--- config.mk ---
export PLATFORM = asap7
export DESIGN_NAME = image_stream_ctrl_flat
export DESIGN_NICKNAME = d
export VERILOG_FILES = /design/src/rtl/image_stream_ctrl_if.sv /design/src/rtl/image_stream_ctrl.sv /design/src/flat_wrapper.sv
export SDC_FILE = /design/constraint.sdc
export NUM_CORES = 1
export LEC_CHECK = 0
export BUFFER_PORTS_ARGS = -buffer_cell BUFx2_ASAP7_75t_R
export CAP_MARGIN = 20
export CORE_ASPECT_RATIO = 1.4
export CORE_MARGIN = 2
export CORE_UTILIZATION = 50
export CORNER = WC
export DETAILED_ROUTE_END_ITERATION = 6
export PLACE_DENSITY_LB_ADDON = 0.08
export SYNTH_ARGS = -nofsm -noshare
export SYNTH_HDL_FRONTEND = slang
export SYNTH_SLANG_ARGS = --single-unit
--- constraint.sdc ---
# times in ps, capacitances in fF
create_clock -name i_clk -period 1645 [get_ports i_clk]
set_input_delay 164.5 -clock i_clk [delete_from_list [all_inputs] [get_ports i_clk]]
set_output_delay 164.5 -clock i_clk [all_outputs]
set_load 2 [all_outputs]
--- src/rtl/image_stream_ctrl_if.sv ---
// Byte stream bundle between the UART receiver, the image stream controller and the transmitter.
interface image_stream_ctrl_if #(
  parameter int D_BITS = 8
);
  logic [D_BITS-1:0] i_data;
  logic              i_drdy;
  logic              i_tx_rdy;
  logic [D_BITS-1:0] o_data;
  logic              o_dvalid;

  modport master (output i_data, i_drdy, i_tx_rdy, input o_data, o_dvalid);
  modport slave  (input i_data, i_drdy, i_tx_rdy, output o_data, o_dvalid);
endinterface

--- src/rtl/image_stream_ctrl.sv ---
// Parses A5-framed image headers from a UART byte stream, transforms pixel bytes by mode and
// queues them in a small FIFO that drains one byte every other cycle to the transmitter.
//   state   | meaning
//   IDLE    | discard bytes until sync 0xA5
//   HDR     | collect width(2), height(2), mode(1)
//   DATA    | transform and buffer pixel bytes until the pixel count expires
module image_stream_ctrl #(
  parameter int D_BITS       = 8,
  parameter int row_depth    = 1024,
  parameter int column_depth = 1024,
  parameter int CHANNELS     = 1,
  parameter int FIFO_DEPTH   = 16,
  parameter int THR          = 128
) (
  input  logic                i_clk,
  input  logic                reset,
  image_stream_ctrl_if.slave  s_if,
  output logic                o_busy,
  output logic                o_frame_done,
  output logic                o_err,
  output logic                o_ovf
);

  localparam int PTR_W = $clog2(FIFO_DEPTH);
  localparam int CNT_W = 35;
  localparam logic [16:0]       COL_MAX = 17'(column_depth);
  localparam logic [16:0]       ROW_MAX = 17'(row_depth);
  localparam logic [CNT_W-1:0]  CH_C    = CNT_W'(CHANNELS);
  localparam logic [D_BITS-1:0] THR_C   = D_BITS'(THR);

  typedef enum logic [1:0] {ST_IDLE, ST_HDR, ST_DATA} state_t;

  state_t            state_q, state_d;
  logic [2:0]        hdr_cnt_q, hdr_cnt_d;
  logic [15:0]       width_q, width_d;
  logic [15:0]       height_q, height_d;
  logic [1:0]        mode_q, mode_d;
  logic [CNT_W-1:0]  pix_cnt_q, pix_cnt_d;
  logic              wr_en_q, wr_en_d;
  logic [D_BITS-1:0] wr_data_q, wr_data_d;
  logic              frame_done_q, frame_done_d;
  logic              err_q, err_d;
  logic              ovf_q, ovf_d;
  logic [PTR_W:0]    wr_ptr_q, wr_ptr_d;
  logic [PTR_W:0]    rd_ptr_q, rd_ptr_d;
  logic              dvalid_last_q, dvalid_last_d;
  logic [D_BITS-1:0] o_data_q, o_data_d;
  logic [D_BITS-1:0] mem_q [FIFO_DEPTH];

  logic              fifo_empty;
  logic              fifo_full;
  logic              rd_en;
  logic              wr_ok;
  logic              hdr_bad;
  logic [D_BITS-1:0] xf_data;

  always_comb begin
    fifo_empty = (wr_ptr_q == rd_ptr_q);
    fifo_full  = (wr_ptr_q[PTR_W] != rd_ptr_q[PTR_W]) &&
                 (wr_ptr_q[PTR_W-1:0] == rd_ptr_q[PTR_W-1:0]);
    rd_en      = !fifo_empty && s_if.i_tx_rdy && !dvalid_last_q;
    // A pop in the same cycle frees the slot, so a full FIFO still takes the write.
    wr_ok      = wr_en_q && (!fifo_full || rd_en);
    hdr_bad    = (width_q == 16'd0) || (height_q == 16'd0) ||
                 ({1'b0, width_q} > COL_MAX) || ({1'b0, height_q} > ROW_MAX) ||
                 (s_if.i_data[1:0] == 2'b11);
    case (mode_q)
      2'd1:    xf_data = ~s_if.i_data;
      2'd2:    xf_data = {D_BITS{s_if.i_data >= THR_C}};
      default: xf_data = s_if.i_data;
    endcase
  end

  always_comb begin
    state_d       = state_q;
    hdr_cnt_d     = hdr_cnt_q;
    width_d       = width_q;
    height_d      = height_q;
    mode_d        = mode_q;
    pix_cnt_d     = pix_cnt_q;
    wr_en_d       = 1'b0;
    wr_data_d     = wr_data_q;
    frame_done_d  = 1'b0;
    err_d         = err_q;
    ovf_d         = ovf_q;
    wr_ptr_d      = wr_ptr_q;
    rd_ptr_d      = rd_ptr_q;
    dvalid_last_d = rd_en;
    o_data_d      = o_data_q;

    case (state_q)
      ST_IDLE: begin
        if (s_if.i_drdy && (s_if.i_data[7:0] == 8'hA5)) begin
          state_d   = ST_HDR;
          hdr_cnt_d = 3'd0;
        end
      end
      ST_HDR: begin
        if (s_if.i_drdy) begin
          hdr_cnt_d = hdr_cnt_q + 3'd1;
          case (hdr_cnt_q)
            3'd0: width_d[15:8]  = s_if.i_data[7:0];
            3'd1: width_d[7:0]   = s_if.i_data[7:0];
            3'd2: height_d[15:8] = s_if.i_data[7:0];
            3'd3: height_d[7:0]  = s_if.i_data[7:0];
            3'd4: begin
              if (hdr_bad) begin
                err_d   = 1'b1;
                state_d = ST_IDLE;
              end else begin
                mode_d    = s_if.i_data[1:0];
                pix_cnt_d = CNT_W'(width_q) * CNT_W'(height_q) * CH_C;
                state_d   = ST_DATA;
              end
            end
            default: state_d = ST_IDLE;
          endcase
        end
      end
      ST_DATA: begin
        if (s_if.i_drdy) begin
          wr_en_d   = 1'b1;
          wr_data_d = xf_data;
          pix_cnt_d = pix_cnt_q - CNT_W'(1);
          if (pix_cnt_q == CNT_W'(1)) begin
            frame_done_d = 1'b1;
            state_d      = ST_IDLE;
          end
        end
      end
      default: state_d = ST_IDLE;
    endcase

    if (wr_ok) wr_ptr_d = wr_ptr_q + 1'b1;
    else if (wr_en_q) ovf_d = 1'b1;

    if (rd_en) begin
      rd_ptr_d = rd_ptr_q + 1'b1;
      o_data_d = mem_q[rd_ptr_q[PTR_W-1:0]];
    end
  end

  always_ff @(posedge i_clk) begin
    if (!reset) begin
      state_q       <= ST_IDLE;
      hdr_cnt_q     <= '0;
      width_q       <= '0;
      height_q      <= '0;
      mode_q        <= '0;
      pix_cnt_q     <= '0;
      wr_en_q       <= 1'b0;
      wr_data_q     <= '0;
      frame_done_q  <= 1'b0;
      err_q         <= 1'b0;
      ovf_q         <= 1'b0;
      wr_ptr_q      <= '0;
      rd_ptr_q      <= '0;
      dvalid_last_q <= 1'b0;
      o_data_q      <= '0;
    end else begin
      state_q       <= state_d;
      hdr_cnt_q     <= hdr_cnt_d;
      width_q       <= width_d;
      height_q      <= height_d;
      mode_q        <= mode_d;
      pix_cnt_q     <= pix_cnt_d;
      wr_en_q       <= wr_en_d;
      wr_data_q     <= wr_data_d;
      frame_done_q  <= frame_done_d;
      err_q         <= err_d;
      ovf_q         <= ovf_d;
      wr_ptr_q      <= wr_ptr_d;
      rd_ptr_q      <= rd_ptr_d;
      dvalid_last_q <= dvalid_last_d;
      o_data_q      <= o_data_d;
    end
  end

  // Storage needs no reset; the pointers define what is valid.
  always_ff @(posedge i_clk) begin
    if (wr_ok) mem_q[wr_ptr_q[PTR_W-1:0]] <= wr_data_q;
  end

  assign s_if.o_dvalid = rd_en;
  assign s_if.o_data   = o_data_d;
  assign o_busy        = (state_q != ST_IDLE);
  assign o_frame_done  = frame_done_q;
  assign o_err         = err_q;
  assign o_ovf         = ovf_q;

endmodule
--- src/flat_wrapper.sv ---
// flat-port wrapper written by rule: the top's interface ports become plain ports
module image_stream_ctrl_flat 
#(
  parameter int D_BITS       = 8,
  parameter int row_depth    = 1024,
  parameter int column_depth = 1024,
  parameter int CHANNELS     = 1,
  parameter int FIFO_DEPTH   = 16,
  parameter int THR          = 128
)
  (i_clk, reset, o_busy, o_frame_done, o_err, o_ovf, s_if_i_data, s_if_i_drdy, s_if_i_tx_rdy, s_if_o_data, s_if_o_dvalid);
  image_stream_ctrl_if #(.D_BITS(D_BITS)) s_if_i ();
  input  logic i_clk;
  input  logic reset;
  output logic o_busy;
  output logic o_frame_done;
  output logic o_err;
  output logic o_ovf;
  input wire logic [$bits(s_if_i.i_data)-1:0] s_if_i_data;
  input wire logic [$bits(s_if_i.i_drdy)-1:0] s_if_i_drdy;
  input wire logic [$bits(s_if_i.i_tx_rdy)-1:0] s_if_i_tx_rdy;
  output wire logic [$bits(s_if_i.o_data)-1:0] s_if_o_data;
  output wire logic [$bits(s_if_i.o_dvalid)-1:0] s_if_o_dvalid;
  assign s_if_i.i_data = s_if_i_data;
  assign s_if_i.i_drdy = s_if_i_drdy;
  assign s_if_i.i_tx_rdy = s_if_i_tx_rdy;
  assign s_if_o_data = s_if_i.o_data;
  assign s_if_o_dvalid = s_if_i.o_dvalid;
  image_stream_ctrl #(.D_BITS(D_BITS), .row_depth(row_depth), .column_depth(column_depth), .CHANNELS(CHANNELS), .FIFO_DEPTH(FIFO_DEPTH), .THR(THR)) u_core (.i_clk(i_clk), .reset(reset), .s_if(s_if_i), .o_busy(o_busy), .o_frame_done(o_frame_done), .o_err(o_err), .o_ovf(o_ovf));
endmodule
--- asap7_excerpts/config.mk ---
# Some lines of asap7/config.mk
# A value set with ?= is a default, which the design's own settings replace.
export DONT_USE_CELLS          = *x1p*_ASAP7* *xp*_ASAP7*
export DONT_USE_CELLS          += SDF* ICG*
export MIN_ROUTING_LAYER       ?= M2
export MIN_CLK_ROUTING_LAYER   ?= M4
export MAX_ROUTING_LAYER       ?= M7
--- asap7_excerpts/tech.lef ---
# Some lines of asap7/lef/asap7_tech_1x_201209.lef
LAYER M2
  TYPE ROUTING ;
  DIRECTION HORIZONTAL ;
  WIDTH 0.018 ;
  PITCH 0.045 0.036 ;
END M2
LAYER M3
  TYPE ROUTING ;
  DIRECTION VERTICAL ;
  PITCH 0.036 ;
  WIDTH 0.018 ;
END M3
LAYER M4
  TYPE ROUTING ;
  DIRECTION HORIZONTAL ;
  PITCH 0.048 ;
  WIDTH 0.024 ;
END M4
LAYER M5
  TYPE ROUTING ;
  DIRECTION VERTICAL ;
  PITCH 0.048 ;
  WIDTH 0.024 ;
END M5
LAYER M6
  TYPE ROUTING ;
  DIRECTION HORIZONTAL ;
  PITCH 0.064 ;
  WIDTH 0.032 ;
END M6
LAYER M7
  TYPE ROUTING ;
  DIRECTION VERTICAL ;
  PITCH 0.064 ;
  WIDTH 0.032 ;
  TYPE ROUTING ;
  DIRECTION VERTICAL ;
END M7
# Some lines of asap7/lef/asap7sc7p5t_28_R_1x_220121a.lef
SITE asap7sc7p5t
  CLASS CORE ;
  SIZE 0.054 BY 0.270 ;
END asap7sc7p5t
--- asap7_excerpts/setRC.tcl ---
# Some lines of asap7/setRC.tcl
# Resistance in kohm and capacitance in fF, per um of wire. Final timing uses extracted values instead.
set_layer_rc -layer M2 -resistance 4.62311E-02 -capacitance 1.84542E-01
set_layer_rc -layer M3 -resistance 3.63251E-02 -capacitance 1.53955E-01
set_layer_rc -layer M4 -resistance 2.03083E-02 -capacitance 1.89434E-01
set_layer_rc -layer M5 -resistance 1.93005E-02 -capacitance 1.71593E-01
set_layer_rc -layer M6 -resistance 1.18619E-02 -capacitance 1.76146E-01
set_layer_rc -layer M7 -resistance 1.25311E-02 -capacitance 1.47030E-01
set_wire_rc -signal -resistance 3.23151E-02 -capacitance 1.73323E-01
set_wire_rc -clock -resistance 5.13971E-02 -capacitance 1.44549E-01
--- asap7_excerpts/cells.lib ---
/* Excerpt of the cell library that the flow read, with its values unchanged. Cells: for some kinds
   of gate, the type with the most instances after synthesis of run 1. Some cells of the worst setup
   path after layout of run 1 are included. Delay tables are given for some arcs of that path. Of an
   arc's conditions, only those that set its delay on the path are kept. Units and nominal
   conditions, the same in each file, are given once. Other cells, attributes and tables are
   omitted. */
/* asap7/lib/NLDM/asap7sc7p5t_AO_RVT_SS_nldm_211120.lib.gz */
library (asap7sc7p5t_AO_RVT_SS_nldm_211120) {
  delay_model : table_lookup;
  capacitive_load_unit (1,ff);
  leakage_power_unit : "1pW";
  time_unit : "1ps";
  voltage_unit : "1V";
  nom_temperature : 100;
  nom_voltage : 0.63;
  operating_conditions (PVT_0P63V_100C) {
    process : 1;
    temperature : 100;
    voltage : 0.63;
  }
  lu_table_template (delay_template_7x7_x1) {
    variable_1 : input_net_transition;
    variable_2 : total_output_net_capacitance;
  }
  cell (AO32x1_ASAP7_75t_R) {
    area : 0.11664;
    pin (Y) {
      direction : output;
      function : "(A1 * A2 * A3) + (B1 * B2)";
      timing () {
        related_pin : "A3";
        timing_sense : positive_unate;
        timing_type : combinational;
        when : "(A1 * A2 * B1 * !B2)";
        cell_fall (delay_template_7x7_x1) {
          index_1 ("5, 10, 20, 40, 80, 160, 320");
          index_2 ("0.72, 1.44, 2.88, 5.76, 11.52, 23.04, 46.08");
          values ( \
            "44.4939, 49.8004, 58.4965, 73.722, 102.257, 158.285, 269.835", \
            "45.9461, 51.251, 59.9809, 75.2034, 103.741, 159.765, 271.318", \
            "48.4796, 53.771, 62.5539, 77.7741, 106.299, 162.331, 273.888", \
            "53.504, 58.8017, 67.57, 82.8114, 111.348, 167.387, 278.94", \
            "62.8079, 68.22, 76.9669, 92.2749, 120.799, 176.807, 288.352", \
            "76.1935, 81.9208, 91.1528, 106.802, 135.668, 191.775, 303.288", \
            "96.0535, 102.379, 112.27, 128.566, 157.689, 214.072, 325.856" \
          );
        }
      }
    }
    pin (A1) {
      direction : input;
      capacitance : 0.466978;
    }
    pin (A2) {
      direction : input;
      capacitance : 0.382854;
    }
    pin (A3) {
      direction : input;
      capacitance : 0.431154;
    }
    pin (B1) {
      direction : input;
      capacitance : 0.415392;
    }
    pin (B2) {
      direction : input;
      capacitance : 0.373094;
    }
  }
}
/* asap7/lib/NLDM/asap7sc7p5t_INVBUF_RVT_SS_nldm_220122.lib.gz */
library (asap7sc7p5t_INVBUF_RVT_SS_nldm_211120) {
  lu_table_template (delay_template_7x7_x1) {
    variable_1 : input_net_transition;
    variable_2 : total_output_net_capacitance;
  }
  cell (BUFx2_ASAP7_75t_R) {
    area : 0.0729;
    leakage_power () {
      value : 1885.9;
    }
    pin (Y) {
      direction : output;
      function : "A";
    }
    pin (A) {
      direction : input;
      capacitance : 0.5065;
    }
  }
  cell (INVx1_ASAP7_75t_R) {
    area : 0.04374;
    leakage_power () {
      value : 707.158;
    }
    pin (Y) {
      direction : output;
      function : "!A";
      timing () {
        related_pin : "A";
        timing_sense : negative_unate;
        timing_type : combinational;
        cell_rise (delay_template_7x7_x1) {
          index_1 ("5, 10, 20, 40, 80, 160, 320");
          index_2 ("0.72, 1.44, 2.88, 5.76, 11.52, 23.04, 46.08");
          values ( \
            "9.93603, 14.6233, 23.8787, 42.3144, 79.1168, 152.711, 299.817", \
            "11.7055, 16.4251, 25.6911, 44.1006, 80.8881, 154.471, 301.598", \
            "15.21, 20.0288, 29.3156, 47.7034, 84.4857, 158.116, 305.027", \
            "20.1677, 26.8262, 36.9058, 55.3468, 92.0173, 165.379, 312.396", \
            "26.7299, 36.0015, 49.924, 70.5385, 107.323, 180.453, 327.172", \
            "35.0102, 47.861, 67.3146, 96.2208, 137.845, 211.234, 357.597", \
            "45.5214, 63.2034, 89.6068, 130.32, 188.379, 272.288, 419.513" \
          );
        }
      }
    }
    pin (A) {
      direction : input;
      capacitance : 0.578766;
    }
  }
}
/* asap7/lib/NLDM/asap7sc7p5t_OA_RVT_SS_nldm_211120.lib.gz */
library (asap7sc7p5t_OA_RVT_SS_nldm_211120) {
  lu_table_template (delay_template_7x7_x1) {
    variable_1 : input_net_transition;
    variable_2 : total_output_net_capacitance;
  }
  cell (OA211x2_ASAP7_75t_R) {
    area : 0.11664;
    pin (Y) {
      direction : output;
      function : "(A1 * B * C) + (A2 * B * C)";
      timing () {
        related_pin : "B";
        timing_sense : positive_unate;
        timing_type : combinational;
        when : "(A1 * A2 * C)";
        cell_fall (delay_template_7x7_x1) {
          index_1 ("5, 10, 20, 40, 80, 160, 320");
          index_2 ("1.44, 2.88, 5.76, 11.52, 23.04, 46.08, 92.16");
          values ( \
            "52.6754, 58.8834, 68.6641, 84.8274, 114.046, 170.411, 282.341", \
            "54.3689, 60.5942, 70.3764, 86.6268, 115.854, 172.225, 284.156", \
            "57.5715, 63.7942, 73.5612, 89.8033, 119.07, 175.448, 287.356", \
            "64.5959, 70.8144, 80.6286, 96.8584, 126.142, 182.533, 294.458", \
            "79.7972, 85.8514, 95.6142, 111.83, 141.093, 197.478, 309.389", \
            "105.545, 112.206, 122.343, 138.857, 168.102, 224.511, 336.308", \
            "141.372, 148.87, 160.256, 177.742, 207.79, 264.297, 376.009" \
          );
        }
      }
    }
    pin (A1) {
      direction : input;
      capacitance : 0.452518;
    }
    pin (A2) {
      direction : input;
      capacitance : 0.481403;
    }
    pin (B) {
      direction : input;
      capacitance : 0.364942;
    }
    pin (C) {
      direction : input;
      capacitance : 0.375156;
    }
  }
}
/* asap7/lib/NLDM/asap7sc7p5t_SEQ_RVT_SS_nldm_220123.lib */
library (asap7sc7p5t_SEQ_RVT_SS_nldm_220123) {
  cell (DFFHQNx1_ASAP7_75t_R) {
    area : 0.2916;
    leakage_power () {
      value : 3148.24;
    }
    pin (QN) {
      direction : output;
      function : "IQN";
    }
    pin (CLK) {
      direction : input;
      capacitance : 0.446638;
    }
    pin (D) {
      direction : input;
      capacitance : 0.524726;
    }
    ff (IQN,IQNN) {
      clocked_on : "CLK";
      next_state : "!D";
    }
  }
}
/* asap7/lib/NLDM/asap7sc7p5t_SIMPLE_RVT_SS_nldm_211120.lib.gz */
library (asap7sc7p5t_SIMPLE_RVT_SS_nldm_211120) {
  cell (NOR2x1_ASAP7_75t_R) {
    area : 0.08748;
    leakage_power () {
      value : 1352.53;
    }
    pin (Y) {
      direction : output;
      function : "(!A * !B)";
    }
    pin (A) {
      direction : input;
      capacitance : 0.940205;
    }
    pin (B) {
      direction : input;
      capacitance : 0.955654;
    }
  }
}
# Yosys cells after proc, flatten, opt, wreduce, memory -nomap -nowiden
# Memory sizes are Yosys's and may differ from the RTL's. A register that Yosys moved wholly into a read port is not among the register bits.
# Index checks and enable logic that the tools add are counted.
# word_totals
latchBits,0
rom_bits,0
memories,1
inputBits,12
word_cells,107
ram_bits,128
ff_bits,105
# op_classes
order_cmp,3
n_mux,23
shift,0
n_eq_ne,21
n_bitwise,3
reduce_logical,34
n_mul,1
add_sub_neg,4
n_div,0
# mem_list
name,depth,width,read_ports,rd_ports_with_merged_regs,wr,line_no,rtl
u_core.mem_q,16,8,1,1,1,image_stream_ctrl.sv:48,logic [D_BITS-1:0] mem_q [FIFO_DEPTH];
# op_table
operator,n
35-bit 2-to-1 mux,4
35-bit case mux with 2 select lines,1
"35-bit by 1-bit == test with 1-bit output, second input constant",1
"35-bit by 1-bit subtractor with 35-bit output, second input constant",1
"16-bit by 11-bit > comparator with 1-bit output, second input constant",2
16-bit logical NOT,2
16-bit by 16-bit multiplier with 32-bit output,1
3-bit AND reduction,6
8-bit case mux with 2 select lines,1
"5-bit by 1-bit adder with 5-bit output, second input constant",2
2-bit 2-to-1 mux,5
5-bit AND reduction,2
"8-bit == test, second input constant",1
"8-bit >= comparator, second input constant",1
4-bit 2-to-1 mux,2
8-bit 2-to-1 mux,1
"2-bit inequality test, second input constant",4
8-bit NOT,1
4-bit AND reduction,2
"2-bit == test, second input constant",3
"3-bit by 2-bit == test with 1-bit output, second input constant",2
3-bit 2-to-1 mux,2
"2-bit by 1-bit inequality test with 1-bit output, second input constant",3
2-bit case mux with 3 select lines,1
other kinds (19),38

# Depth between registers and ports, before layout
# Gate-level depths: netlist of run 1.
# depth
ltp_word,9
ltp_mapped,27

# Worst setup path after synthesis of run 1
# Ideal clock, no wire load.
# synth_timing
path_type,reg2reg
start,register u_core.width_q[0]
end,register u_core.pix_cnt_q[27]
slack_ps,277.7
synth_period_minus_slack_ps,1367.3
n_path_buf,4
arrival_time_ps,1359.4
t_required_ps,1637.1
path_stages_with_launch,24
path_cell_list,DFFHQNx1 BUFx2 BUFx2 BUFx2 NOR2x1 FAx1 INVx1 FAx1 OR3x1 INVx1 FAx1 XOR2x2 FAx1 MAJx2 MAJx2 AO221x2 OA211x2 OA211x2 OA211x2 OA21x2 AO32x1 AO21x1 OA211x2 BUFx6f
# synth_via
elab_chain_len,7
word_cells_on_any_way,13
# synth_lines
item,line_no,rtl
start: declaration,image_stream_ctrl.sv:35,"logic [15:0] width_q, width_d;"
start signal: assignment,image_stream_ctrl.sv:163,width_q <= width_d;
branches (longest 7 deep; another with 16-bit by 16-bit multiplier with 32-bit output),n/a,
end signal: assignment,image_stream_ctrl.sv:166,pix_cnt_q <= pix_cnt_d;
end: declaration,image_stream_ctrl.sv:38,"logic [CNT_W-1:0] pix_cnt_q, pix_cnt_d;"
# Parallel ways; which one is timed is not known. The select of a mux whose other input is x is not followed.
# A chain may end at the register's enable or synchronous reset.

# Worst setup path after layout of run 1
# layout_timing
start,register u_core.height_q[1]
end,register u_core.pix_cnt_q[27]
# layout_via
elab_chain_len,7
word_cells_on_any_way,13
# layout_lines
item,line_no,rtl
start: declaration,image_stream_ctrl.sv:36,"logic [15:0] height_q, height_d;"
start signal: assignment,image_stream_ctrl.sv:164,height_q <= height_d;
branches (longest 7 deep; another with 16-bit by 16-bit multiplier with 32-bit output),n/a,
# Parallel ways; which one is timed is not known. The select of a mux whose other input is x is not followed.

# Use of the excerpt's cells after synthesis of run 1
# synth_cell_usage
cell_type,n,area_um2
INVx1,416,18.196
NOR2x1,265,23.182
DFFHQNx1,237,69.109
BUFx2,208,15.163
OA211x2,138,16.096
AO32x1,10,1.166
types not in the excerpt (41),1335,160.307
total,2609,303.220

# Slew, load and delay along the final worst setup path of run 1
# Extracted parasitics: loads include the wires, and delays are computed at the effective capacitance, not at the whole load.
# layout_launch
path_type,reg2reg
launch_clock_arrival_ps,122.9
# layout_arcs
cell_type,arc,edges,input_wire_delay_ps,in_slew_ps,fanout,output_load_fF,arc_delay_ps,t_out_ps
DFFHQNx1,CLK->QN,rise->rise,0.0,24.8,13,12.18,158.5,281.4
BUFx2,A->Y,rise->rise,1.8,192.7,7,7.97,87.5,370.7
NOR2x1,B->Y,rise->fall,1.2,67.7,1,1.94,35.8,407.7
FAx1,B->CON,fall->rise,0.1,72.8,1,0.72,50.5,458.3
FAx1,CON->SN,rise->fall,0.0,64.7,1,0.63,28.0,486.3
INVx1,A->Y,fall->rise,0.0,44.1,1,1.55,28.5,514.9
FAx1,CI->SN,rise->fall,0.1,33.8,2,1.34,82.9,597.8
OR3x1,B->Y,fall->fall,0.2,70.0,1,0.71,55.5,653.5
INVx1,A->Y,fall->rise,0.1,21.0,2,2.38,26.4,679.9
FAx1,B->SN,rise->fall,0.1,39.7,2,1.99,105.2,785.2
XOR2x2,A->Y,fall->rise,0.2,99.5,1,2.17,73.6,859.0
FAx1,B->SN,rise->fall,0.2,26.9,5,3.73,153.4,1012.6
MAJx2,C->Y,fall->fall,0.5,179.2,1,0.98,72.0,1085.1
MAJx2,C->Y,fall->fall,0.1,20.3,2,1.64,46.4,1131.5
AO221x2,B2->Y,fall->fall,0.2,24.1,3,2.54,61.8,1193.5
OA211x2,A1->Y,fall->fall,0.2,31.8,3,2.70,60.1,1253.9
OA211x2,A1->Y,fall->fall,0.5,31.0,3,2.45,59.0,1313.3
OA211x2,A1->Y,fall->fall,0.3,29.7,4,3.59,62.8,1376.4
OA21x2,A2->Y,fall->fall,0.5,35.9,2,2.03,47.3,1424.2
AO32x1,A3->Y,fall->fall,0.1,21.0,1,0.63,48.0,1472.4
AO21x1,A2->Y,fall->fall,0.1,17.4,1,0.40,29.9,1502.4
OA211x2,B->Y,fall->fall,0.0,15.5,1,0.58,52.4,1554.8
# layout_capture
arrival_time_ps,1554.9
t_required_ps,1759.8
slack_ps,204.9

==> summary.log, run 1 <==
qor: layout.fraction_of_layout_instances_using_a_drive_strength_above_1 0.2856
qor: power_and_ir_drop.vdd_ir_drop_max 1243 uV
qor: layout.register_area 69.28 sq um
qor: worst_setup_path.critPathCaptureType register
qor: worst_setup_path.critPathMaxFanout 13
qor: logic_synthesis.cell_count_after_synthesis 2,609
qor: floorplan.core_area 599.1 sq um
qor: worst_setup_path.r2r_endpoint u_core.pix_cnt_q[27]$_SDFFE_PN0P_
qor: power_and_ir_drop.share_clk_of_total_power 0.444
qor: floorplan.die_y 33.14 um
qor: floorplan.pin_count 25
qor: sta.max_slew.worst_pin.slew 289.9 ps
qor: logic_synthesis.ys.flop_type DFFHQNx1_ASAP7_75t_R
qor: hold_path.timing.hold.worst.class register to register
qor: hold_path.hold_depth 1
qor: worst_setup_path.setup.worst_path.start_class register
qor: clock_tree.cts_buffer_depth 3
qor: logic_synthesis.synth-simple-area-share 0.2524
qor: power_and_ir_drop.p_comb_frac 0.036
qor: layout.final_common_cell INVx1_ASAP7_75t_R
qor: logic_synthesis.synth-seq-cells 237
qor: logic_synthesis.synthesis.yosys.warnings 1
qor: hold_path.whs_endpoint u_core.mem_q[3][6]$_DFFE_PP_
qor: power_and_ir_drop.internal_power 0.2000 mW
qor: worst_setup_path.ff2ff_path_depth 20
qor: sta.skew 13.60 ps
qor: sta.setup_repair_after_global_routing_missed_its_margin no
qor: placed_design.dpl.hpwl 4954 um
qor: sta.period_share 0.8754
qor: layout.n_antenna_cell 0
qor: logic_synthesis.largest_family_of_logic_cells_by_synthesized_area simple AND/OR/NAND/NOR gates
qor: drt.drt_iter0_markers 449
qor: sta.finalHoldWorstSlack 77.06 ps
qor: drt.via_count_of_the_routed_design 19,707
qor: worst_setup_path.reg2reg_from u_core.height_q[1]$_SDFFE_PN0P_
qor: drt.drt.antenna.violating_nets 0
qor: hold_path.timing.hold.worst.start u_core.mem_q[3][6]$_DFFE_PP_
qor: logic_synthesis.syn_area 303.2 sq um
qor: power_and_ir_drop.leakage 4343 nW
qor: worst_setup_path.worstPathRequired 1760 ps
qor: clock_tree.htreeDepth 1
qor: logic_synthesis.synth-adder-area-share 0.1382
qor: power_and_ir_drop.switchingPower 0.05786 mW
qor: logic_synthesis.synthXorXnorAreaFrac 0.08020
qor: worst_setup_path.critPathTopFamily adder cells
qor: drt.avgRoutedWirePerCell 2.386 um
qor: power_and_ir_drop.power-per-cell-area 861.3 mW/mm^2
qor: global_routing.grt_max_degree 85
qor: floorplan.fp.dieW 24.81 um
qor: logic_synthesis.synth_nets 2,807
qor: clock_tree.clock-root-buffer BUFx8_ASAP7_75t_R
qor: clock_tree.cts_resized 0
qor: layout.stdcell_count 2,686
qor: drt.drc 0
qor: sta.setup_viol_count_final 0
qor: job.maxCapViolations 0
qor: outcome.status finished, final reports clean
qor: worst_setup_path.cp.buffers_inverters 3
qor: sta.maxClockFrequency 694.4 MHz
qor: sta.worst_slew_margin_rel 0.09399
qor: worst_setup_path.timing.reg2reg.setup_slack 205 ps
qor: floorplan.starting_density_of_the_core 0.5062
qor: global_routing.wire_length_of_the_first_global_routing_pass 10,040 um
qor: sta.timing.setup.tns 0 ps
qor: global_routing.grt_pass1_vias 19,102
qor: logic_synthesis.post_synth.cell_area_avg 0.1162 sq um
qor: drt.drt-pass1-iter-count 4
qor: sta.timing.final.crit_period 1440 ps
qor: logic_synthesis.synth.yosys.seq_area_share 0.2279
qor: floorplan.placementRows 107
qor: placed_design.placement.io_buffers 24
qor: clock_tree.tritoncts built
qor: worst_setup_path.cp.arrival 1555 ps
qor: logic_synthesis.yosysUniqueCellTypes 47
qor: clock_tree.worst_skew_pair.late_latency 125 ps
qor: global_routing.globalRoute.totalOverflow 0
qor: drt.vias_per_cell 7.337
qor: global_routing.overall_routing_resource_usage 0.09280
qor: sta.hold_viol_final 0
qor: layout.area.growth.synth_to_final 0.4089%
qor: clock_tree.cts-buffers-inserted 16
qor: clock_tree.postCtsSetupRepairBufs 0
qor: drt.drt-total-wl 6408 um
qor: logic_synthesis.synth_compound_area_frac 0.1829
qor: layout.stdcell_area 304.5 sq um
qor: layout.final_cell_mix INVx1_ASAP7_75t_R (416), NOR2x1_ASAP7_75t_R (265), DFFHQNx1_ASAP7_75t_R (226)
qor: worst_setup_path.cpMaxStageDelayCell DFFHQNx1_ASAP7_75t_R
qor: worst_setup_path.critical_path.cell_chain BUFx2, NOR2x1, FAx1, INVx1, FAx1, OR3x1, INVx1, FAx1, XOR2x2, FAx1, MAJx2, MAJx2, AO221x2, OA211x2, OA211x2, OA211x2, OA21x2, AO32x1, AO21x1, OA211x2
qor: clock_tree.cts.reportedPaths.clkPinSlew 25 ps
qor: worst_setup_path.timing.critical_path.slowest_cell_delay 158 ps
qor: placed_design.post-place-cells 2,658
qor: clock_tree.cts.sink_count 237
qor: layout.area_of_the_multi_input_gates 198.2 sq um
qor: placed_design.detailed_place.area 297.1 sq um
qor: placed_design.gp_congestion 0.5932
qor: clock_tree.cts_hold_repair.buffers 0
qor: layout.nNetsFinal 2,660
qor: floorplan.dieArea 822.2 sq um
qor: layout.layout.filler_cells 3,230
qor: power_and_ir_drop.seqPwrFrac 0.521
qor: logic_synthesis.synthArstFlopShare 0
qor: power_and_ir_drop.sw_frac_of_total 0.2206
qor: sta.timing.final.max_slew_violations 0
qor: worst_setup_path.timing_worst_setup_path_type register to register
==> worst max path at each step <==
stage                                        endpoint  depth (start not counted)                            start  slack (ps)
finish              u_core.pix_cnt_q[27]$_SDFFE_PN0P_                         20  u_core.height_q[1]$_SDFFE_PN0P_         205
global route        u_core.pix_cnt_q[27]$_SDFFE_PN0P_                         20  u_core.height_q[1]$_SDFFE_PN0P_         138
CTS                 u_core.pix_cnt_q[27]$_SDFFE_PN0P_                         20  u_core.height_q[1]$_SDFFE_PN0P_         193
detailed placement  u_core.pix_cnt_q[27]$_SDFFE_PN0P_                         20  u_core.height_q[1]$_SDFFE_PN0P_         200
global placement    u_core.pix_cnt_q[27]$_SDFFE_PN0P_                         20  u_core.height_q[1]$_SDFFE_PN0P_         220
floorplan           u_core.pix_cnt_q[27]$_SDFFE_PN0P_                         23   u_core.width_q[0]$_SDFFE_PN0P_         278
==> per-stage QoR <==
stage	worst slack, ps	power, mW	utilization
6_report	204.9	0.2622	0.5082
5_1_grt	138.2	0.2681	0.5082
4_1_cts	193.2	0.2639	0.5082
3_5_place_dp	200.0	0.1505	0.4960
3_3_place_gp	220.2	0.1505	0.4960
2_1_floorplan	277.7	0.1490	-
==> worst register-to-register path, stage by stage, from the launching register on <==
cell and delay [ps]:
DFFHQNx1_ASAP7_75t_R 158, BUFx2_ASAP7_75t_R 89, NOR2x1_ASAP7_75t_R 37, FAx1_ASAP7_75t_R 79, INVx1_ASAP7_75t_R 29, FAx1_ASAP7_75t_R 83, OR3x1_ASAP7_75t_R 56, INVx1_ASAP7_75t_R 26
FAx1_ASAP7_75t_R 105, XOR2x2_ASAP7_75t_R 74, FAx1_ASAP7_75t_R 154, MAJx2_ASAP7_75t_R 73, MAJx2_ASAP7_75t_R 46, AO221x2_ASAP7_75t_R 62, OA211x2_ASAP7_75t_R 60, OA211x2_ASAP7_75t_R 59
OA211x2_ASAP7_75t_R 63, OA21x2_ASAP7_75t_R 48, AO32x1_ASAP7_75t_R 48, AO21x1_ASAP7_75t_R 30, OA211x2_ASAP7_75t_R 52
==> layout make-up <==
cell class | instances | share of cell area
Inverter | 417 | 0.05996
Tap cell | 214 | 0.02050
Multi-Input combinational cell | 1721 | 0.6511
Sequential cell | 237 | 0.2276
Clock buffer | 22 | 0.01959
Timing Repair Buffer | 69 | 0.01676
Clock inverter | 6 | 0.004549
==> power by group through the flow <==
stage                     logic, mW  registers (mW)  clock network, mW
final                       0.00932           0.137              0.116
after global routing        0.00960           0.136              0.122
after CTS                   0.00938           0.137              0.118
after detailed placement    0.00935           0.141                  0
after global placement      0.00934           0.141                  0
after floorplan             0.00802           0.141                  0
==> synth_stat cells, drive strengths merged (3+ instances only) <==
cell type  number  area (sq um)
OR4            17         1.735
OA22            4        0.5832
AND2          124         10.91
NOR2          266         23.33
NOR3            3        0.4811
OR2            67         5.861
OAI22           4        0.5832
OR5             3        0.3499
NAND2         174         15.22
AOI21         122         14.23
XNOR2          97         15.64
AO221           7         1.035
BUF           234         17.64
MAJ            30         3.937
AO21           91         7.961
OR3            59         5.161
OAI21          26         3.033
AND5            7        0.8165
AO32           11         1.298
OA211         138         16.10
AOI211          4        0.6998
DFFHQN        237         69.11
XOR2           54         8.675
INV           417         18.25
AND3          109         9.652
FA            186         37.97
OA21           79         8.063
AND4           28         2.858
==> flip-flops by register name, summed over array words and instances (netlist names), 5 cells and up, named ones only <==
signal,count
u_core.wr_ptr_q,5
u_core.rd_ptr_q,5
u_core.width_q,16
u_core.wr_data_q,8
u_core.height_q,16
u_core.mem_q,128
u_core.o_data_q,8
u_core.pix_cnt_q,35
==> metal layers <==
layer  global-route usage  wire [um]  up-vias
M7                      0          0        -
M6                      0          0        0
M5                0.01926        184        0
M4               0.007030        329       83
M3                 0.2224       3661      727
M2                 0.1929       2233    11366
M1                      -          -     7531
==> logic make-up after synthesis <==
logic type,after synthesis
AOI/OAI and AO/OA,496
xor gates and xnor gates,151
adders and majority gates,216
buffers and inverters,651
DFF,237
and+or+nand+nor,858
Power figures use the tool's default switching activity.
==> run 2: changes to the inputs <==
CTS_BUF_LIST = BUFx8_ASAP7_75t_R   (was unset)
==> summary.log, run 2 (synthesis results as in run 1) <==
qor: outcome.status finished, final reports clean
qor: sta.hold_viol_final 0
qor: power_and_ir_drop.leakage 4340 nW
qor: clock_tree.cts_resized 0
qor: placed_design.dpl.hpwl 4954 um
qor: drt.vias_per_cell 7.317
qor: clock_tree.clock-root-buffer BUFx8_ASAP7_75t_R
qor: worst_setup_path.cp.arrival 1554 ps
qor: clock_tree.cts_hold_repair.buffers 0
qor: sta.timing.setup.tns 0 ps
qor: layout.final_cell_mix INVx1_ASAP7_75t_R (426), NOR2x1_ASAP7_75t_R (265), DFFHQNx1_ASAP7_75t_R (226)
qor: sta.setup_repair_after_global_routing_missed_its_margin no
qor: clock_tree.worst_skew_pair.late_latency 125 ps
qor: sta.fin_ws 203.2 ps
qor: worst_setup_path.setup.worst_path.start_class register
qor: worst_setup_path.critPathMaxFanout 13
qor: drt.drt.antenna.violating_nets 0
qor: worst_setup_path.worstPathRequired 1757 ps
qor: layout.n_antenna_cell 0
qor: clock_tree.cts_buffer_depth 3
qor: sta.max_slew.worst_pin.slew 284.3 ps
qor: layout.largest_reg_flops 128
qor: floorplan.pin_count 25
qor: placed_design.post_place_setup_slack 200.0 ps
qor: worst_setup_path.critPathCaptureType register
qor: floorplan.die_y 33.14 um
qor: drt.drc 0
qor: global_routing.grt_max_degree 85
qor: drt.drt-pass1-iter-count 4
qor: sta.timing.final.max_slew_violations 0
qor: job.maxCapViolations 0
qor: drt.drt_iter0_markers 441
qor: placed_design.detailed_place.area 297.1 sq um
qor: worst_setup_path.cpMaxStageDelayCell DFFHQNx1_ASAP7_75t_R
qor: layout.register_area 69.28 sq um
qor: layout.layout.filler_cells 3,251
qor: placed_design.placement.io_buffers 24
qor: sta.maxClockFrequency 693.6 MHz
qor: global_routing.globalRoute.totalOverflow 0
qor: layout.final_util 0.5090
qor: sta.timing.final.crit_period 1442 ps
qor: clock_tree.cts.sink_count 237
qor: worst_setup_path.timing.critical_path.slowest_cell_delay 159 ps
qor: floorplan.placementRows 107
qor: hold_path.timing.hold.worst.start u_core.mem_q[3][6]$_DFFE_PP_
qor: clock_tree.tritoncts built
qor: layout.area.growth.synth_to_final 0.5676%
qor: worst_setup_path.reg2reg_from u_core.height_q[1]$_SDFFE_PN0P_
qor: placed_design.gp_congestion 0.5932
qor: drt.drt-total-wl 6434 um
qor: drt.avgRoutedWirePerCell 2.371 um
qor: layout.area_of_the_multi_input_gates 198.2 sq um
qor: layout.nNetsFinal 2,674
qor: sta.skew 11.41 ps
qor: clock_tree.cts.reportedPaths.clkPinSlew 22 ps
qor: drt.via_count_of_the_routed_design 19,859
qor: sta.period_share 0.8765
qor: sta.finalHoldWorstSlack 77.38 ps
qor: global_routing.wire_length_of_the_first_global_routing_pass 10,080 um
qor: worst_setup_path.timing_worst_setup_path_type register to register
qor: power_and_ir_drop.vdd_ir_drop_max 726.5 uV
qor: floorplan.dieArea 822.2 sq um
qor: sta.worst_slew_margin_rel 0.1116
qor: floorplan.fp.dieW 24.81 um
qor: global_routing.grt_pass1_vias 19,282
qor: layout.fraction_of_layout_instances_using_a_drive_strength_above_1 0.2896
qor: layout.final_common_cell INVx1_ASAP7_75t_R
qor: clock_tree.postCtsSetupRepairBufs 0
qor: hold_path.hold_depth 1
qor: worst_setup_path.cp-startpoint u_core.height_q[1]$_SDFFE_PN0P_
qor: hold_path.timing.hold.worst.class register to register
qor: global_routing.overall_routing_resource_usage 0.09323
qor: power_and_ir_drop.power-per-cell-area 859.6 mW/mm^2
qor: floorplan.starting_density_of_the_core 0.5062
qor: floorplan.core_area 599.1 sq um
qor: sta.setup_viol_count_final 0
qor: worst_setup_path.critical_path.cell_chain BUFx2, NOR2x1, FAx1, INVx1, FAx1, OR3x1, INVx1, FAx1, XOR2x2, FAx1, MAJx2, MAJx2, AO221x2, OA211x2, OA211x2, OA211x2, OA21x2, AO32x1, AO21x1, OA211x2
qor: clock_tree.cts-buffers-inserted 30
qor: clock_tree.htreeDepth 1
qor: layout.stdcell_area 304.9 sq um
qor: worst_setup_path.ff2ff_path_depth 20
## run 2: cell count changes in the layout (fill, tap and decap cells not counted), moves of 2 or more
cell / previous run / this run
BUFx8_ASAP7_75t_R: 3 / 40
BUFx4f_ASAP7_75t_R: 2 / 0
BUFx16f_ASAP7_75t_R: 14 / 0
INVx2_ASAP7_75t_R: 1 / 6
INVx1_ASAP7_75t_R: 416 / 426
INVx6_ASAP7_75t_R: 2 / 0
## run 2: power breakdown
group,switching [mW],internal (mW),total [mW]
clock network,0.0504,0.0657,0.116
logic,0.00318,0.00263,0.00932
registers,0.000605,0.135,0.137
total,0.0541,0.204,0.262
## run 2: final timing paths
path	end	slack, ps
worst max-delay path	u_core.pix_cnt_q[27]$_SDFFE_PN0P_	203
worst max register to register	u_core.pix_cnt_q[27]$_SDFFE_PN0P_	203
worst min-delay path	u_core.mem_q[3][6]$_DFFE_PP_	77
worst min register to register	u_core.mem_q[3][6]$_DFFE_PP_	77
## run 2: layout make-up
cell class                      instances  share of cell area
Clock buffer                           40             0.02295
Clock inverter                         16            0.002725
Inverter                              417             0.05986
Multi-Input combinational cell       1721              0.6501
Sequential cell                       237              0.2272
Tap cell                              214             0.02046
Timing Repair Buffer                   69             0.01673
## run 2: per-layer routing
layer,global-route usage,routed length [um],up-vias,part of all wire
M2,0.1927,2215,11449,0.34
M4,0.007639,345,96,0.054
M5,0.02059,200,0,0.031
M3,0.2230,3673,741,0.57
M6,0,0,0,0
M7,0,0,-,0
M1,-,-,7573,-
## run 2: critical path: cells and delay by family, from the launching register on
kind	cells	cell delay, ps
buf+inv	3	143
compound gates	8	421
xor+xnor	1	74
simple gates	2	91
flops	1	159
fa+ha+maj	6	538
## run 2: per-stage QoR
step	total power, mW	instances
floorplan	0.1490	2609
global placement	0.1505	2658
detailed placement	0.1505	2658
CTS	0.2642	2714
global route	0.2693	2714
finish	0.2621	2714
==> run 3: changes to the inputs <==
ABC_AREA = 1   (was unset)
==> summary.log, run 3 <==
qor: outcome.status finished, final reports clean
qor: drt.dr_wl_m4 337 um
qor: logic_synthesis.synth_area_leaders DFFHQNx1_ASAP7_75t_R (23%), NOR2x1_ASAP7_75t_R (13%), FAx1_ASAP7_75t_R (13%)
qor: floorplan.dieArea 815.8 sq um
qor: floorplan.fp.dieW 24.72 um
qor: power_and_ir_drop.p_total 0.2605 mW
qor: logic_synthesis.synthMostInstantiatedCell INVx1_ASAP7_75t_R
qor: global_routing.grt_pass1_vias 19,482
qor: logic_synthesis.synth_nets 2,873
qor: worst_setup_path.cp.arrival 1452 ps
qor: sta.timing.setup.tns 0 ps
qor: worst_setup_path.r2r_endpoint u_core.pix_cnt_q[30]$_SDFFE_PN0P_
qor: floorplan.core_area 590.4 sq um
qor: floorplan.die_y 33.00 um
qor: global_routing.globalRoute.totalOverflow 0
qor: logic_synthesis.ys.flop_type DFFHQNx1_ASAP7_75t_R
qor: hold_path.whs_endpoint u_core.o_err$_SDFFE_PN0P_
qor: sta.max_slew.worst_pin.slew 260.4 ps
qor: sta.worst_slew_margin_rel 0.1861
qor: clock_tree.cts_hold_repair.buffers 0
qor: drt.via_count_of_the_routed_design 20,045
qor: worst_setup_path.timing.reg2reg.setup_slack 290 ps
qor: sta.period_share 0.8238
qor: global_routing.wire_length_of_the_first_global_routing_pass 10,300 um
qor: layout.n_antenna_cell 0
qor: global_routing.grt_max_degree 51
qor: drt.drt.antenna.violating_nets 0
qor: logic_synthesis.synthArstFlopShare 0
qor: power_and_ir_drop.leakage 4188 nW
qor: clock_tree.postCtsSetupRepairBufs 0
qor: layout.stdcell_area 304.2 sq um
qor: logic_synthesis.post_synth.cell_area_avg 0.1123 sq um
qor: sta.finalHoldWorstSlack 80.21 ps
qor: drt.vias_per_cell 7.146
qor: layout.final_util 0.5153
qor: logic_synthesis.synth_commonest_cells INVx1_ASAP7_75t_R (458), NOR2x1_ASAP7_75t_R (441), AO21x1_ASAP7_75t_R (343)
qor: floorplan.placementRows 106
qor: layout.largest_reg_flops 128
qor: placed_design.placement.io_buffers 24
qor: power_and_ir_drop.vdd_ir_drop_max 576.1 uV
qor: worst_setup_path.worstPathRequired 1741 ps
qor: drt.avgRoutedWirePerCell 2.345 um
qor: layout.final_common_cell INVx1_ASAP7_75t_R
qor: drt.m2_wire_length 2079 um
qor: logic_synthesis.synth-seq-cells 237
qor: logic_synthesis.netlist.area_leader.share 0.2300
qor: clock_tree.clock-root-buffer BUFx8_ASAP7_75t_R
qor: layout.area.growth.synth_to_final 1.247%
qor: placed_design.gp_congestion 0.6157
qor: sta.setup_repair_after_global_routing_missed_its_margin no
qor: clock_tree.worst_skew_pair.late_latency 123 ps
qor: clock_tree.cts-buffers-inserted 29
qor: logic_synthesis.cell_count_after_synthesis 2,675
qor: clock_tree.cts.reportedPaths.clkPinSlew 24 ps
qor: clock_tree.cts_buffer_depth 3
qor: layout.layout.filler_cells 3,297
qor: clock_tree.cts.sink_count 237
qor: layout.stdcell_count 2,805
qor: worst_setup_path.ff2ff_path_depth 26
qor: sta.skew 9.469 ps
qor: global_routing.overall_routing_resource_usage 0.09702
qor: logic_synthesis.synthesis.yosys.warnings 1
qor: floorplan.pin_count 25
qor: placed_design.detailed_place.area 296.4 sq um
qor: job.maxCapViolations 0
qor: worst_setup_path.timing_worst_setup_path_type register to register
qor: layout.nNetsFinal 2,769
qor: logic_synthesis.syn_area 300.5 sq um
qor: placed_design.post_place_setup_slack 292.9 ps
qor: worst_setup_path.setup.worst_path.start_class register
qor: clock_tree.htreeDepth 1
qor: layout.fraction_of_layout_instances_using_a_drive_strength_above_1 0.1886
qor: floorplan.starting_density_of_the_core 0.5089
qor: drt.drc 0
qor: sta.setup_viol_count_final 0
qor: sta.fin_ws 289.8 ps
qor: drt.drt_iter0_markers 451
qor: hold_path.hold_depth 1
qor: drt.drt-pass1-iter-count 4
qor: logic_synthesis.synth_largest_area_cell DFFHQNx1_ASAP7_75t_R
qor: logic_synthesis.synth.yosys.seq_area_share 0.2300
qor: worst_setup_path.critPathMaxFanout 10
qor: hold_path.timing.hold.worst.start u_core.o_err$_SDFFE_PN0P_
qor: placed_design.post-place-cells 2,752
qor: worst_setup_path.critPathCaptureType register
qor: drt.drt-total-wl 6577 um
qor: sta.maxClockFrequency 737.9 MHz
qor: sta.timing.final.max_slew_violations 0
qor: worst_setup_path.reg2reg_from u_core.width_q[9]$_SDFFE_PN0P_
qor: sta.hold_viol_final 0
qor: clock_tree.cts_resized 0
qor: hold_path.timing.hold.worst.class register to register
qor: sta.timing.final.crit_period 1355 ps
qor: placed_design.dpl.hpwl 5108 um
qor: logic_synthesis.yosysUniqueCellTypes 39
qor: drt.wl_m3 3975 um
qor: clock_tree.tritoncts built
qor: layout.final_cell_mix INVx1_ASAP7_75t_R (462), NOR2x1_ASAP7_75t_R (441), AO21x1_ASAP7_75t_R (343)
qor: power_and_ir_drop.power-per-cell-area 856.4 mW/mm^2
run 3: changes by cell type after synthesis, moves of 27 or more:
| cell | change |
|---|---|
| MAJx2_ASAP7_75t_R | -27 |
| INVx1_ASAP7_75t_R | +42 |
| XOR2x2_ASAP7_75t_R | +42 |
| NOR2x1_ASAP7_75t_R | +176 |
| XNOR2x2_ASAP7_75t_R | -73 |
| OR2x2_ASAP7_75t_R | -60 |
| OA211x2_ASAP7_75t_R | -80 |
| OR3x1_ASAP7_75t_R | -29 |
| AO21x1_ASAP7_75t_R | +252 |
| AOI21x1_ASAP7_75t_R | -44 |
| AND3x1_ASAP7_75t_R | -48 |
run 3: layout make-up:
type,count,area [sq um],area share
tap,212,6.182,0.02032
sequential,237,69.15,0.2273
clock inverter,12,0.6561,0.002157
inverter,463,20.44,0.06720
multi-input combinational,1777,195.9,0.6441
clock buffer,41,7.173,0.02358
timing repair buffer,63,4.651,0.01529
run 3: per-layer routing:
metal / track usage / vias to the layer above / share of wire
M7: 0 / - / 0
M3: 0.2469 / 844 / 0.60
M1: - / 7699 / -
M4: 0.009109 / 124 / 0.051
M6: 0 / 2 / 0
M5: 0.01918 / 2 / 0.028
M2: 0.1842 / 11374 / 0.32
run 3: kinds of logic (layout without fill, tap and decap cells):
| family | Yosys count | in the layout | share of synthesized area |
|---|---|---|---|
| and+or+nand+nor | 853 | 853 | 0.2545 |
| buffers and inverters | 661 | 579 | 0.1178 |
| AOI/OAI and AO/OA | 620 | 620 | 0.2085 |
| DFF | 237 | 237 | 0.2300 |
| adders and majority gates | 189 | 189 | 0.1277 |
| xor gates and xnor gates | 115 | 115 | 0.06148 |
run 3: report_power, final:
group          internal [mW]  switching [mW]  leakage (nW)
Clock                 0.0670          0.0492           143
Combinational        0.00180         0.00306          3340
Sequential             0.135        0.000342           702
Total                  0.204          0.0526          4190
run 3: worst max-delay path by stage:
stage | from | end | slack [ps] | cells after the start
after global placement | u_core.width_q[9]$_SDFFE_PN0P_ | u_core.pix_cnt_q[30]$_SDFFE_PN0P_ | 303 | 26
final | u_core.width_q[9]$_SDFFE_PN0P_ | u_core.pix_cnt_q[30]$_SDFFE_PN0P_ | 290 | 26
after global routing | u_core.height_q[9]$_SDFFE_PN0P_ | u_core.pix_cnt_q[30]$_SDFFE_PN0P_ | 234 | 25
after floorplan | u_core.width_q[14]$_SDFFE_PN0P_ | u_core.pix_cnt_q[29]$_SDFFE_PN0P_ | 405 | 25
after detailed placement | u_core.height_q[9]$_SDFFE_PN0P_ | u_core.pix_cnt_q[30]$_SDFFE_PN0P_ | 293 | 25
after CTS | u_core.height_q[9]$_SDFFE_PN0P_ | u_core.pix_cnt_q[25]$_SDFFE_PN0P_ | 292 | 23
run 3: worst max-delay path, stage by stage (launching register included):
cell,delay [ps]
DFFHQNx1_ASAP7_75t_R,130
BUFx2_ASAP7_75t_R,97
INVx1_ASAP7_75t_R,43
NAND2x1_ASAP7_75t_R,32
FAx1_ASAP7_75t_R,97
FAx1_ASAP7_75t_R,79
INVx1_ASAP7_75t_R,30
FAx1_ASAP7_75t_R,62
INVx1_ASAP7_75t_R,30
FAx1_ASAP7_75t_R,85
INVx1_ASAP7_75t_R,35
FAx1_ASAP7_75t_R,69
INVx1_ASAP7_75t_R,32
FAx1_ASAP7_75t_R,105
XOR2x2_ASAP7_75t_R,68
AND2x2_ASAP7_75t_R,40
INVx1_ASAP7_75t_R,13
OA21x2_ASAP7_75t_R,32
OAI21x1_ASAP7_75t_R,21
NAND2x1_ASAP7_75t_R,33
OAI21x1_ASAP7_75t_R,28
AO21x1_ASAP7_75t_R,53
INVx1_ASAP7_75t_R,25
NOR3x1_ASAP7_75t_R,28
NOR3x1_ASAP7_75t_R,21
OAI21x1_ASAP7_75t_R,18
AOI21x1_ASAP7_75t_R,22
